<file path="src/rtl/optic_pkg.sv">
// Shared encodings and default thresholds for the optic link supervisor.
package optic_pkg;

  typedef enum logic [1:0] {
    LS_DOWN  = 2'b00,
    LS_TRAIN = 2'b01,
    LS_UP    = 2'b10,
    LS_FAULT = 2'b11
  } link_state_e;

  typedef enum logic [1:0] {
    FM_NONE       = 2'b00,
    FM_TX_COMM    = 2'b01,
    FM_TX_CRC     = 2'b10,
    FM_FORCE_LINK = 2'b11
  } fault_mode_e;

  localparam int DEF_CH_NUM   = 14;
  localparam int DEF_CNT_W    = 16;
  localparam int DEF_UP_THR   = 4;
  localparam int DEF_DOWN_THR = 3;

endpackage

</file>
<file path="src/rtl/optic_link_fsm.sv">
// Per-channel link FSM: window accumulation, good/bad run counters, error counters.
// OPTIC_SUP_TIMEOUT_EN: a window without any rx frame is bad and raises o_frame_timeout.
module optic_link_fsm
  import optic_pkg::*;
#(
  parameter int CNT_W    = DEF_CNT_W,
  parameter int UP_THR   = DEF_UP_THR,
  parameter int DOWN_THR = DEF_DOWN_THR
) (
  input  logic             i_clk,
  input  logic             i_rst_n,
  input  logic             i_win_end,
  input  logic             i_frame_ok,
  input  logic             i_comm_err,
  input  logic             i_verify_err,
  input  logic [1:0]       i_fault_mode,
  input  logic             i_cnt_clr,
  output logic             o_tx_comm_fault,
  output logic             o_tx_crc_fault,
  output logic [1:0]       o_link_state,
  output logic             o_link_up,
  output logic [CNT_W-1:0] o_comm_err_cnt,
  output logic [CNT_W-1:0] o_verify_err_cnt,
  output logic             o_frame_timeout
);

  localparam int GW = $clog2(UP_THR + 1);
  localparam int DW = $clog2(DOWN_THR + 1);
  localparam logic [GW-1:0] GMAX = GW'(UP_THR);
  localparam logic [DW-1:0] DMAX = DW'(DOWN_THR);

  link_state_e      r_state;
  logic [GW-1:0]    r_good;
  logic [DW-1:0]    r_bad;
  logic             r_seen_err;
  logic             r_tx_comm;
  logic             r_tx_crc;
  logic [CNT_W-1:0] r_comm_cnt;
  logic [CNT_W-1:0] r_verify_cnt;
  logic             w_good;
  logic [GW-1:0]    w_good_nxt;
  logic [DW-1:0]    w_bad_nxt;

  always_comb begin
    w_good_nxt = (r_good == GMAX) ? r_good : r_good + 1'b1;
    w_bad_nxt  = (r_bad == DMAX) ? r_bad : r_bad + 1'b1;
  end

  // Events coincident with the window end seed the new window, not the old one.
  always_ff @(posedge i_clk or negedge i_rst_n) begin
    if (!i_rst_n)       r_seen_err <= 1'b0;
    else if (i_win_end) r_seen_err <= i_comm_err | i_verify_err;
    else                r_seen_err <= r_seen_err | i_comm_err | i_verify_err;
  end

`ifdef OPTIC_SUP_TIMEOUT_EN
  logic r_seen_ok;

  always_ff @(posedge i_clk or negedge i_rst_n) begin
    if (!i_rst_n)       r_seen_ok <= 1'b0;
    else if (i_win_end) r_seen_ok <= i_frame_ok;
    else                r_seen_ok <= r_seen_ok | i_frame_ok;
  end

  assign w_good          = r_seen_ok & ~r_seen_err;
  assign o_frame_timeout = i_win_end & ~r_seen_ok;
`else
  assign w_good          = ~r_seen_err;
  assign o_frame_timeout = 1'b0;
`endif

  always_ff @(posedge i_clk or negedge i_rst_n) begin
    if (!i_rst_n) begin
      r_state <= LS_DOWN;
      r_good  <= '0;
      r_bad   <= '0;
    end else if (i_fault_mode == FM_FORCE_LINK) begin
      r_state <= LS_FAULT;
      r_good  <= '0;
      r_bad   <= '0;
    end else begin
      case (r_state)
        LS_DOWN: begin
          if (i_frame_ok) begin
            r_state <= LS_TRAIN;
            r_good  <= '0;
          end
        end
        LS_TRAIN: begin
          if (i_win_end) begin
            if (w_good) begin
              r_good <= w_good_nxt;
              if (w_good_nxt == GMAX) begin
                r_state <= LS_UP;
                r_bad   <= '0;
              end
            end else begin
              r_state <= LS_DOWN;
              r_good  <= '0;
            end
          end
        end
        LS_UP: begin
          if (i_win_end) begin
            if (w_good) begin
              r_bad <= '0;
            end else if (w_bad_nxt == DMAX) begin
              r_state <= LS_DOWN;
              r_good  <= '0;
              r_bad   <= '0;
            end else begin
              r_bad <= w_bad_nxt;
            end
          end
        end
        default: begin
          r_state <= LS_DOWN;
          r_good  <= '0;
          r_bad   <= '0;
        end
      endcase
    end
  end

  always_ff @(posedge i_clk or negedge i_rst_n) begin
    if (!i_rst_n) begin
      r_tx_comm <= 1'b0;
      r_tx_crc  <= 1'b0;
    end else if (i_win_end) begin
      r_tx_comm <= (i_fault_mode == FM_TX_COMM);
      r_tx_crc  <= (i_fault_mode == FM_TX_CRC);
    end
  end

  always_ff @(posedge i_clk or negedge i_rst_n) begin
    if (!i_rst_n) begin
      r_comm_cnt   <= '0;
      r_verify_cnt <= '0;
    end else if (i_cnt_clr) begin
      r_comm_cnt   <= '0;
      r_verify_cnt <= '0;
    end else begin
      if (i_comm_err && (r_comm_cnt != '1))     r_comm_cnt   <= r_comm_cnt + 1'b1;
      if (i_verify_err && (r_verify_cnt != '1)) r_verify_cnt <= r_verify_cnt + 1'b1;
    end
  end

  assign o_link_state     = r_state;
  assign o_link_up        = (r_state == LS_UP);
  assign o_tx_comm_fault  = r_tx_comm;
  assign o_tx_crc_fault   = r_tx_crc;
  assign o_comm_err_cnt   = r_comm_cnt;
  assign o_verify_err_cnt = r_verify_cnt;

endmodule

</file>
<file path="src/rtl/optic_link_supervisor.sv">
// Optic link supervisor: frame-boundary window generator plus CH_NUM per-channel link FSMs.
// OPTIC_SUP_TIMEOUT_EN enables per-window missing-frame detection (frame_timeout).
module optic_link_supervisor
  import optic_pkg::*;
#(
  parameter int CH_NUM   = DEF_CH_NUM,
  parameter int CNT_W    = DEF_CNT_W,
  parameter int UP_THR   = DEF_UP_THR,
  parameter int DOWN_THR = DEF_DOWN_THR
) (
  input  logic                    clk_sys,
  input  logic                    reset_n,
  input  logic                    sfp_rx_end_extend,
  input  logic [CH_NUM-1:0]       rx_frame_ok,
  input  logic [CH_NUM-1:0]       rx_comm_err,
  input  logic [CH_NUM-1:0]       rx_verify_err,
  input  logic [CH_NUM*2-1:0]     fault_mode,
  input  logic                    cnt_clr,
  output logic                    trans_start,
  output logic [CH_NUM-1:0]       tx_comm_fault,
  output logic [CH_NUM-1:0]       tx_crc_fault,
  output logic [CH_NUM*2-1:0]     link_state,
  output logic [CH_NUM-1:0]       link_up,
  output logic [CH_NUM*CNT_W-1:0] comm_err_cnt,
  output logic [CH_NUM*CNT_W-1:0] verify_err_cnt,
  output logic [CH_NUM-1:0]       frame_timeout
);

  logic r_end_d;
  logic r_trans_start;

  always_ff @(posedge clk_sys or negedge reset_n) begin
    if (!reset_n) begin
      r_end_d       <= 1'b0;
      r_trans_start <= 1'b0;
    end else begin
      r_end_d       <= sfp_rx_end_extend;
      r_trans_start <= sfp_rx_end_extend & ~r_end_d;
    end
  end

  assign trans_start = r_trans_start;

  for (genvar g = 0; g < CH_NUM; g++) begin : g_ch
    optic_link_fsm #(
      .CNT_W    (CNT_W),
      .UP_THR   (UP_THR),
      .DOWN_THR (DOWN_THR)
    ) u_fsm (
      .i_clk            (clk_sys),
      .i_rst_n          (reset_n),
      .i_win_end        (r_trans_start),
      .i_frame_ok       (rx_frame_ok[g]),
      .i_comm_err       (rx_comm_err[g]),
      .i_verify_err     (rx_verify_err[g]),
      .i_fault_mode     (fault_mode[2*g +: 2]),
      .i_cnt_clr        (cnt_clr),
      .o_tx_comm_fault  (tx_comm_fault[g]),
      .o_tx_crc_fault   (tx_crc_fault[g]),
      .o_link_state     (link_state[2*g +: 2]),
      .o_link_up        (link_up[g]),
      .o_comm_err_cnt   (comm_err_cnt[g*CNT_W +: CNT_W]),
      .o_verify_err_cnt (verify_err_cnt[g*CNT_W +: CNT_W]),
      .o_frame_timeout  (frame_timeout[g])
    );
  end

endmodule

</file>
<file path="config.mk">
export PLATFORM = ihp-sg13g2
export DESIGN_NAME = optic_link_supervisor
export DESIGN_NICKNAME = d
export VERILOG_FILES = /design/src/rtl/optic_pkg.sv /design/src/rtl/optic_link_fsm.sv /design/src/rtl/optic_link_supervisor.sv
export SDC_FILE = /design/constraint.sdc
export NUM_CORES = 1
export LEC_CHECK = 0
export ABC_AREA = 1
export BUFFER_PORTS_ARGS = -buffer_cell sg13g2_buf_2
export CAP_MARGIN = 20
export CORE_UTILIZATION = 60
export CTS_BUF_LIST = sg13g2_buf_4
export CTS_CLUSTER_DIAMETER = 40
export DETAILED_ROUTE_END_ITERATION = 6
export PLACE_DENSITY = 0.89
export SLEW_MARGIN = 20
export SYNTH_ARGS = -nofsm -noshare
export SYNTH_HDL_FRONTEND = slang
export SYNTH_SLANG_ARGS = --single-unit
</file>
<file path="constraint.sdc">
create_clock -name clk_sys -period 5.46 [get_ports clk_sys]
set_clock_uncertainty 0.2 [all_clocks]
set_input_delay 0.546 -clock clk_sys [delete_from_list [all_inputs] [get_ports clk_sys]]
set_output_delay 0.546 -clock clk_sys [all_outputs]
set_load 0.03 [all_outputs]
</file>
==> out/results.txt, run 1 <==
Synthesized cell area = 0.0617 sq mm
GP Congestion = 0.626
Register bit count reported by yosys = 590
Reg-to-reg endpoint = g_ch[11].u_fsm.o_verify_err_cnt[4]
Routed via count = 33600
Cells after DPL = 5105
Max Slew Vio Count = 0
Most frequent cells in the layout = 842 x nand2_1, 606 x inv_1, 592 x buf_2
Root Buffer Master = buf_4
Metal4 routed WL = 7.98 mm
Clock Power Share = 24.6%
Fin util = 69.4%
DRT Pass-1 Iters = 5
Slew margin rel. = 84.5%
Final net count = 5421
Setup Fix Bufs, Post-CTS = 0
Crit path capture type = flip-flop
CP Launch Type = flip-flop
Final HPWL DP = 113 mm
Area share of the largest cell type after synthesis = 46.9%
Initial antenna violation count = 1
Count of cell types in the netlist = 31
Fin Hold WS = 0.0451 ns
Combinational share of power = 14.6%
Clk sink count = 590
Die Y-Extent = 356 um
Antenna violation net count after detailed routing = 0
Area Overhead vs Synth = 14.4%
Overall routing resource usage = 14.7%
Worst EP required = 5.72 ns
Outcome = complete, but fails checks
Worst-path clk slew = 0.06 ns
Sequential area share after synthesis = 46.9%
WL/cell = 27.4 um
Initial DRC count = 2514
Pwr Total = 10.5 mW
Share of cells above drive strength 1 = 18.1%
Clock Path Buffers = 4
Sw Pwr = 2.51 mW
Leading post-synthesis cells by cell area = dfrbpq_1 47%, nand2_1 9.9%, nand3_1 7.3%
Maxcap violations = 0
Crit Path Category = reg2reg
Final setup fails = 0
Antenna Diode Count = 0
PD cells = 149 mW/mm^2
Vias/cell = 6.18
Failing checks = max-fanout violations
Worst skew pair latency = 0.59 ns
Least-Margin Pin Slew = 0.390 ns
Min-Delay Path Depth = 1
PortBufs = 592
Max-fanout violation count = 1
Fmax = 0.369 GHz
Fillers = 4663
CTS Buf Count = 168
Yosys warns = 1
Initial core utilization = 60.7%
Vias in the first global route = 32000
Fin crit share = 49.6%
Internal = 7.96 mW
Hold endpoint = trans_start
R2R cell count = 13
Worst R2R Start = g_ch[11].u_fsm.o_verify_err_cnt[0]
Worst reg-to-reg setup slack = 2.75 ns
Final hold vios = 0
First-pass GRT wire length = 225 mm
Leak pwr = 2370 nW
Largest net degree at the start of global routing = 17
Top Ports = 607
Post-Synthesis Cells = 4538
Die X = 356 um
Hold Path Origin = r_end_d
WL Metal3 = 71.6 mm
Min-delay worst type = reg2reg
Net Sw Frac = 24.0%
Max VDD drop = 4.12 mV
Taps Inserted = 0
Avg Inst Size Synth = 13.6 sq um
FP Rows = 84
Core Region = 0.102 sq mm
CTS tree = built
Final Non-Filler Cells = 5429
WP data arrival = 2.97 ns
Commonest non-fill, non-tap cell in the layout = nand2_1
RSZ-0062 raised after global routing = no
Crit-path max FO = 8
Die area = 0.126 sq mm
Tmin final = 2.71 ns
Htree depth = 5
Drt total wl = 149 mm
Cell taking the most area after synthesis = dfrbpq_1
Most frequently used flop master after synthesis = dfrbpq_1
Sum Neg Setup Slack = 0 ns
Metal2 WL = 68.2 mm
DRC = 0
Reg power frac = 60.8%
Grt ovf = 0
## through the flow
step | instance area, sq um | setup WS, ns
global route | 70500 | 2.61
CTS | 70400 | 2.91
finish | 70500 | 2.75
global placement | 66100 | 2.86
detailed placement | 66100 | 2.81
floorplan | 61700 | 3.43
## flip-flops by register name (all words and copies together), names as in the netlist
register,flops
g_ch.u_fsm.o_comm_err_cnt,224
g_ch.u_fsm.o_link_state,28
g_ch.u_fsm.o_tx_comm_fault,14
g_ch.u_fsm.o_tx_crc_fault,14
g_ch.u_fsm.o_verify_err_cnt,224
g_ch.u_fsm.r_bad,28
g_ch.u_fsm.r_good,42
g_ch.u_fsm.r_seen_err,14
r_end_d,1
trans_start,1
## per-layer routing
layer   track usage, %  up-vias  part of all wire, %
Metal5           0.157        -                 0.78
Metal4           0.762       97                  5.4
Metal3            25.5     1488                   48
Metal2            33.1    15200                   46
Metal1               -    16700                    -
## how the worst max path moves through the flow
stage                                                   from                                 end  depth (start not counted)
final                     g_ch[11].u_fsm.o_verify_err_cnt[0]  g_ch[11].u_fsm.o_verify_err_cnt[4]                         13
after global routing         g_ch[3].u_fsm.o_comm_err_cnt[1]    g_ch[3].u_fsm.o_comm_err_cnt[13]                         11
after CTS                   g_ch[13].u_fsm.o_comm_err_cnt[0]    g_ch[13].u_fsm.o_comm_err_cnt[7]                         12
after detailed placement                             cnt_clr    g_ch[12].u_fsm.o_comm_err_cnt[8]                         11
after global placement                               cnt_clr   g_ch[12].u_fsm.o_comm_err_cnt[10]                         11
after floorplan              g_ch[7].u_fsm.o_comm_err_cnt[0]    g_ch[7].u_fsm.o_comm_err_cnt[14]                         16
## power by group through the flow
stage	clock network (mW)	logic (mW)	registers, mW
finish	2.58	1.53	6.37
CTS	2.54	1.49	6.36
detailed placement	0	1.46	6.43
global route	2.77	1.67	6.38
global placement	0	1.41	6.42
floorplan	0	0.916	6.52
## final cells by class
type / instances / area [sq um] / area share (%)
tie cells: 14 / 102 / 0.144
clock inverters: 75 / 695 / 0.985
flip-flops and latches: 590 / 28900 / 41.0
multi-input cells: 3004 / 26200 / 37.1
repair buffers: 975 / 8820 / 12.5
inverters: 594 / 3240 / 4.60
clock buffers: 177 / 2570 / 3.64
## worst max-delay path, cell delays in order (launching register included)
cell,delay [ns]
dfrbpq_1,0.28
nand2_2,0.11
nor3_2,0.15
nand4_1,0.22
nor3_2,0.19
nand4_1,0.24
nor3_2,0.20
nand3_1,0.28
nand2_2,0.08
buf_1,0.19
buf_1,0.21
inv_2,0.10
nand2_1,0.05
nand2_1,0.07
## synthesized netlist by cell type (45+ instances only)
cell type and n:
a21oi_1 213, buf_1 238, buf_4 45, dfrbpq_1 590, inv_1 589, nand2_1 842, nand2_2 67, nand3_1 496
nand4_1 142, nor2_1 504, nor2b_1 70, nor3_1 294, nor3_2 68, o21ai_1 156
## cells by family (layout without fill, tap and decap cells)
kind of cell,Yosys count,in the layout,share of synthesized area (%)
AOI/OAI and AO/OA,409,409,6.24
xor gates and xnor gates,44,44,1.04
buffers and inverters,943,1821,10.6
DFF,590,590,46.9
other,1,14,0.0118
and+or+nand+nor,2551,2551,35.2
## repair_timing
action | in CTS | in global routing
endpoints found under the setup margin | 0 | 0
resized for setup | 0 | 0
hold buffers | 66 | 6
endpoints found under the hold margin | 98 | 11
Power figures use the tool's default switching activity.
==> run 2: changes to the inputs <==
--- a/config.mk
+++ b/config.mk
@@ -8,11 +8,11 @@
 export ABC_AREA = 1
 export BUFFER_PORTS_ARGS = -buffer_cell sg13g2_buf_2
 export CAP_MARGIN = 20
-export CORE_UTILIZATION = 60
+export CORE_UTILIZATION = 59
 export CTS_BUF_LIST = sg13g2_buf_4
 export CTS_CLUSTER_DIAMETER = 40
 export DETAILED_ROUTE_END_ITERATION = 6
-export PLACE_DENSITY = 0.89
+export PLACE_DENSITY = 0.87
 export SLEW_MARGIN = 20
 export SYNTH_ARGS = -nofsm -noshare
 export SYNTH_HDL_FRONTEND = slang
==> constraint.sdc (replaced) <==
create_clock -name clk_sys -period 2.8 [get_ports clk_sys]
set_clock_uncertainty 0.2 [all_clocks]
set_input_delay 0.28 -clock clk_sys [delete_from_list [all_inputs] [get_ports clk_sys]]
set_output_delay 0.28 -clock clk_sys [all_outputs]
set_load 0.03 [all_outputs]
==> run 2 against run 1 <==
  * The run still ends with max-fanout violations unresolved
  * Clock power is 93% higher
  * Count of clock-buffer cells in the layout stayed put
  * Die area is 1.5% higher
==> out/results.txt, run 2 (same netlist as run 1, synthesis figures left out) <==
Worst reg-to-reg setup slack = 0.13 ns (-2.62 ns)
Overall routing resource usage = 14.6% (-0.074 points)
First-pass GRT wire length = 226 mm (+0.69%)
Grt Metal2 use = 32.6% (-0.49 points)
Drt total wl = 151 mm (+1.6%)
Vias/cell = 6.15 (-0.56%)
Fin util = 68.8% (-0.53 points)
Post-cts resize count = 0 (unchanged)
Htree depth = 5 (unchanged)
Max VDD drop = 6.35 mV (+54%)
Root Buffer Master = buf_4
Grt Metal4 use = 0.730% (-0.031 points)
Final hold vios = 0 (unchanged)
FP Rows = 85 (+1.2%)
Routed via count = 33800 (+0.62%)
DRT Pass-1 Iters = 5 (unchanged)
Die area = 0.128 sq mm (+1.5%)
Initial core utilization = 59.5% (-1.2 points)
Min-delay worst type = reg2reg
Final HPWL DP = 112 mm (-0.47%)
Antenna violation net count after detailed routing = 0 (unchanged)
Final net count = 5484 (+1.2%)
Clk sink count = 590 (unchanged)
Grt ovf = 0 (unchanged)
Vias in the first global route = 32300 (+1.1%)
GR peak layer = Metal2
Crit path capture type = flip-flop
Antenna Diode Count = 0 (unchanged)
Crit Path Category = reg2reg
Initial antenna violation count = 1 (unchanged)
Most frequent cells in the layout = 842 x nand2_1, 611 x inv_1, 604 x buf_2
Area Overhead vs Synth = 15.7%
GP Congestion = 0.624 (-0.35%)
PD cells = 287 mW/mm^2 (+93%)
CP Launch Type = flip-flop
Sum Neg Setup Slack = 0 ns (unchanged)
Final setup fails = 0 (unchanged)
PortBufs = 592 (unchanged)
Dpl ws = 0.304 ns (-2.50 ns)
Fin crit share = 95.5% (+46 points)
CTS Buf Count = 168 (unchanged)
Largest net degree at the start of global routing = 17 (unchanged)
Least-Margin Pin Slew = 0.367 ns (-0.0227 ns)
Share of cells above drive strength 1 = 18.1% (-0.029 points)
Max Slew Vio Count = 0 (unchanged)
Initial DRC count = 2270 (-9.7%)
Clock Path Buffers = 4 (unchanged)
DRC = 0 (unchanged)
Die Y-Extent = 358 um (+0.76%)
Post-route setup slack = 0.126 ns (-2.62 ns)
Worst R2R Start = g_ch[11].u_fsm.o_verify_err_cnt[2]
Fmax = 0.374 GHz (+1.3%)
Hold Path Origin = r_end_d
Worst skew pair latency = 0.60 ns (about the same)
Leak pwr = 2440 nW (+3.3%)
CTS tree = built
Metal3 Track Usage GR = 25.6% (+0.039 points)
Core Region = 0.104 sq mm (+1.9%)
Max-fanout violation count = 1 (unchanged)
CP startpoint = g_ch[11].u_fsm.o_verify_err_cnt[2]
Top Ports = 607 (unchanged)
Taps Inserted = 0 (unchanged)
Maxcap violations = 0 (unchanged)
Die X = 358 um (+0.76%)
Worst-path clk slew = 0.07 ns (about the same)
Fin Hold WS = 0.0373 ns (-0.00780 ns)
WL/cell = 27.6 um (+0.44%)
Commonest non-fill, non-tap cell in the layout = nand2_1
WP data arrival = 2.95 ns (-0.02 ns)
Failing checks = max-fanout violations
Slew margin rel. = 85.4% (+0.91 points)
Crit-path max FO = 8 (unchanged)
Tmin final = 2.67 ns (-0.0351 ns)
Worst EP required = 3.08 ns (-2.64 ns)
Outcome = complete, but fails checks
[run 2: path summary, 6_finish.rpt]
path / endpoint / cells past startpoint
setup / recovery: g_ch[11].u_fsm.o_verify_err_cnt[2] / 12
hold / removal: trans_start / 1
setup reg to reg: g_ch[11].u_fsm.o_verify_err_cnt[2] / 12
hold reg to reg: trans_start / 1
max in group asynchronous: g_ch[10].u_fsm.o_tx_comm_fault / 6
min in group asynchronous: g_ch[12].u_fsm.o_verify_err_cnt[0] / 2
[run 2: where the power goes]
| part | internal [mW] | switching [mW] | total (mW) |
|---|---|---|---|
| clock network | 2.51 | 2.48 | 4.99 |
| registers | 12.1 | 0.319 | 12.4 |
| logic | 0.953 | 2.11 | 3.06 |
| total | 15.6 | 4.91 | 20.5 |
[run 2: metrics by stage]
stage / instances / power, mW / instance area [sq um]
2_1_floorplan: 4551 / 14.5 / 61700
3_3_place_gp: 5125 / 15.3 / 66300
3_5_place_dp: 5125 / 15.4 / 66300
4_1_cts: 5481 / 20.3 / 71200
5_1_grt: 5493 / 21.1 / 71300
6_report: 5493 / 20.5 / 71300
[run 2: final cells by class]
cell class	instances	area, sq um
clock buffers	177	2570
fillers	4818	32300
inverters	594	3240
multi-input cells	3004	26200
tie cells	14	102
repair buffers	1038	9680
flip-flops and latches	590	28900
clock inverters	76	660
[run 2: metal layers]
metal   wire length, um  vias up  share of wire [%]
Metal5             1270        -               0.84
Metal4             9460       96                6.2
Metal3            73200     1632                 48
Metal2            67500    15200                 45
Metal1                -    16900                  -
[run 2: timing repair]
item / in CTS / in global routing
endpoints found under the hold margin: 544 / 7
endpoints found under the setup margin: 0 / 6
setup buffers: 0 / 5
hold buffers: 103 / 7
[run 2: critical path, cell delays in order (launching register included)]
cell      delay (ns)
dfrbpq_1        0.28
inv_1           0.10
nor3_2          0.17
nand4_1         0.22
nor3_2          0.21
nand4_1         0.27
nor3_2          0.23
nand3_1         0.26
nand2_2         0.19
buf_1           0.17
inv_2           0.10
nand2_1         0.06
nand2_1         0.10
==> run 3: changes to the inputs <==
--- a/config.mk
+++ b/config.mk
@@ -8,11 +8,13 @@
 export ABC_AREA = 1
 export BUFFER_PORTS_ARGS = -buffer_cell sg13g2_buf_2
 export CAP_MARGIN = 20
+export CORE_MARGIN = 20
 export CORE_UTILIZATION = 59
 export CTS_BUF_LIST = sg13g2_buf_4
 export CTS_CLUSTER_DIAMETER = 40
 export DETAILED_ROUTE_END_ITERATION = 6
 export PLACE_DENSITY = 0.87
+export SETUP_SLACK_MARGIN = 0.4
 export SLEW_MARGIN = 20
 export SYNTH_ARGS = -nofsm -noshare
 export SYNTH_HDL_FRONTEND = slang
==> run 3 against run 2 <==
  * The flow still finishes with violations (max-fanout violations)
  * Final area is 1.5% higher
  * Core utilization is 1.7 points higher
  * Clock power hardly changed
  * Sequential power hardly changed
  * First-iteration DRC count is 14% higher
  * Largest power group unchanged
==> out/results.txt, run 3 (same netlist as run 1, synthesis figures left out) <==
Outcome = complete, but fails checks
Failing checks = max-fanout violations
PD cells = 284 mW/mm^2 (-1.2%)
Taps Inserted = 0 (unchanged)
Maxcap violations = 0 (unchanged)
Worst skew pair latency = 0.61 ns (about the same)
Worst R2R Start = g_ch[7].u_fsm.o_verify_err_cnt[1]
Root Buffer Master = buf_4
Grt ovf = 0 (unchanged)
Post-route setup slack = 0.322 ns (+0.196 ns)
Vias in the first global route = 32000 (-0.95%)
Min-delay worst type = reg2reg
Hold endpoint = trans_start
Die area = 0.132 sq mm (+2.8%)
Share of cells above drive strength 1 = 18.6% (+0.49 points)
Clock Path Buffers = 4 (unchanged)
Tmin final = 2.48 ns (-0.196 ns)
Crit-path max FO = 6 (-2)
Final hold vios = 0 (unchanged)
FP Rows = 84 (-1.2%)
GP Congestion = 0.632 (+1.4%)
Vias/cell = 6.32 (+2.8%)
Least-Margin Pin Slew = 0.328 ns (-0.0386 ns)
CP Launch Type = flip-flop
Slew margin rel. = 86.9% (+1.5 points)
Max Slew Vio Count = 0 (unchanged)
Routed via count = 35400 (+4.8%)
Antenna Diode Count = 0 (unchanged)
Max-fanout violation count = 1 (unchanged)
DRC = 0 (unchanged)
Hold Path Origin = r_end_d
Metal4 routed WL = 13.1 mm (+38%)
First-pass GRT wire length = 226 mm (about the same)
Worst reg-to-reg setup slack = 0.32 ns (+0.20 ns)
Area Overhead vs Synth = 17.4%
RSZ-0062 raised after global routing = no
PortBufs = 592 (unchanged)
Die Y-Extent = 363 um (+1.4%)
WL/cell = 27.8 um (+0.86%)
Crit Path Category = reg2reg
Largest net degree at the start of global routing = 17 (unchanged)
R2R cell count = 12 (unchanged)
Worst-path clk slew = 0.06 ns (about the same)
Leak pwr = 2340 nW (-4.4%)
Reg-to-reg endpoint = g_ch[7].u_fsm.o_verify_err_cnt[7]
WP data arrival = 2.74 ns (-0.21 ns)
Fin crit share = 88.5% (-7.0 points)
Antenna violation net count after detailed routing = 0 (unchanged)
Metal2 WL = 74.8 mm (+11%)
Overall routing resource usage = 14.3% (-0.35 points)
Htree depth = 5 (unchanged)
Commonest non-fill, non-tap cell in the layout = nand2_1
DRT Pass-1 Iters = 5 (unchanged)
Max VDD drop = 7.38 mV (+16%)
CTS Buf Count = 163 (-3.0%)
Core Region = 0.103 sq mm (-1.0%)
Initial DRC count = 2587 (+14%)
Worst EP required = 3.06 ns (-0.02 ns)
Crit path capture type = flip-flop
WL Metal3 = 67.3 mm (-8.1%)
Initial antenna violation count = 1 (unchanged)
CP startpoint = g_ch[7].u_fsm.o_verify_err_cnt[1]
Dpl ws = 0.315 ns (+0.0109 ns)
Fmax = 0.404 GHz (+7.9%)
Sum Neg Setup Slack = 0 ns (unchanged)
Final HPWL DP = 113 mm (+0.59%)
Final net count = 5590 (+1.9%)
Min-Delay Path Depth = 1 (unchanged)
Initial core utilization = 60.1% (+0.62 points)
CTS tree = built
Pwr Total = 20.5 mW (+0.26%)
Die X = 363 um (+1.4%)
Final setup fails = 0 (unchanged)
Clk sink count = 590 (unchanged)
Most frequent cells in the layout = 833 x nand2_1, 629 x buf_2, 606 x inv_1
Drt total wl = 156 mm (+2.8%)
Top Ports = 607 (unchanged)
==> run 3: power breakdown <==
part           internal [mW]  total (mW)  switching [mW]
combinational          0.964        3.09            2.13
clock                   2.51        4.99            2.48
sequential              12.1        12.4           0.343
==> run 3: worst max-delay path by stage <==
stage                                                    end  slack [ns]  depth (start not counted)
after floorplan             g_ch[7].u_fsm.o_comm_err_cnt[14]        0.77                         16
after global placement       g_ch[8].u_fsm.o_comm_err_cnt[2]        0.42                         11
after detailed placement  g_ch[8].u_fsm.o_verify_err_cnt[10]        0.31                         12
after CTS                   g_ch[13].u_fsm.o_comm_err_cnt[3]        0.41                         12
after global routing       g_ch[7].u_fsm.o_verify_err_cnt[7]        0.25                         12
final                      g_ch[7].u_fsm.o_verify_err_cnt[7]        0.32                         12
==> run 3: per-layer routing <==
metal	vias up	share of wire (%)	track usage, %
Metal1	17100	-	-
Metal2	16200	48	35.0
Metal3	1997	43	22.5
Metal4	79	8.4	1.09
Metal5	-	0.35	0
==> run 3: per-stage QoR <==
stage	hold slack (ns)	util [%]	cell area, sq um	std cells
after global placement	0.0213	64.7	66400	5129
after floorplan	0.0144	-	61700	4551
after CTS	0.00244	69.6	71400	5496
after global routing	0.00456	70.6	72400	5600
final	0.0357	70.6	72400	5600
after detailed placement	0.0315	64.7	66400	5129
==> run 3: layout make-up <==
cell class | count | area, sq um
Clock inverter | 72 | 640
Tie cell | 14 | 102
Fill cell | 4651 | 30200
Clock buffer | 177 | 2570
Sequential cell | 590 | 28900
Timing Repair Buffer | 1149 | 10700
Multi-Input combinational cell | 3004 | 26200
Inverter | 594 | 3240
==> run 3: worst max-delay path: stages, from the launching register on <==
cell and delay, ns:
dfrbpq_1 0.26, nand2_2 0.11, nor3_2 0.16, nand4_1 0.27
nor3_2 0.17, nand4_1 0.20, nor3_2 0.15, nand3_1 0.15
buf_1 0.16, buf_1 0.17, nand2_1 0.11, nand2_1 0.07
a21oi_1 0.14
==> run 3: what timing repair did <==
action,in CTS,in global routing
endpoints found under the setup margin,34,271
setup buffers,10,93
hold buffers,108,11
pin swaps,6,48
resized for setup,1,22
gates cloned,0,0
hold endpoints to repair,536,12
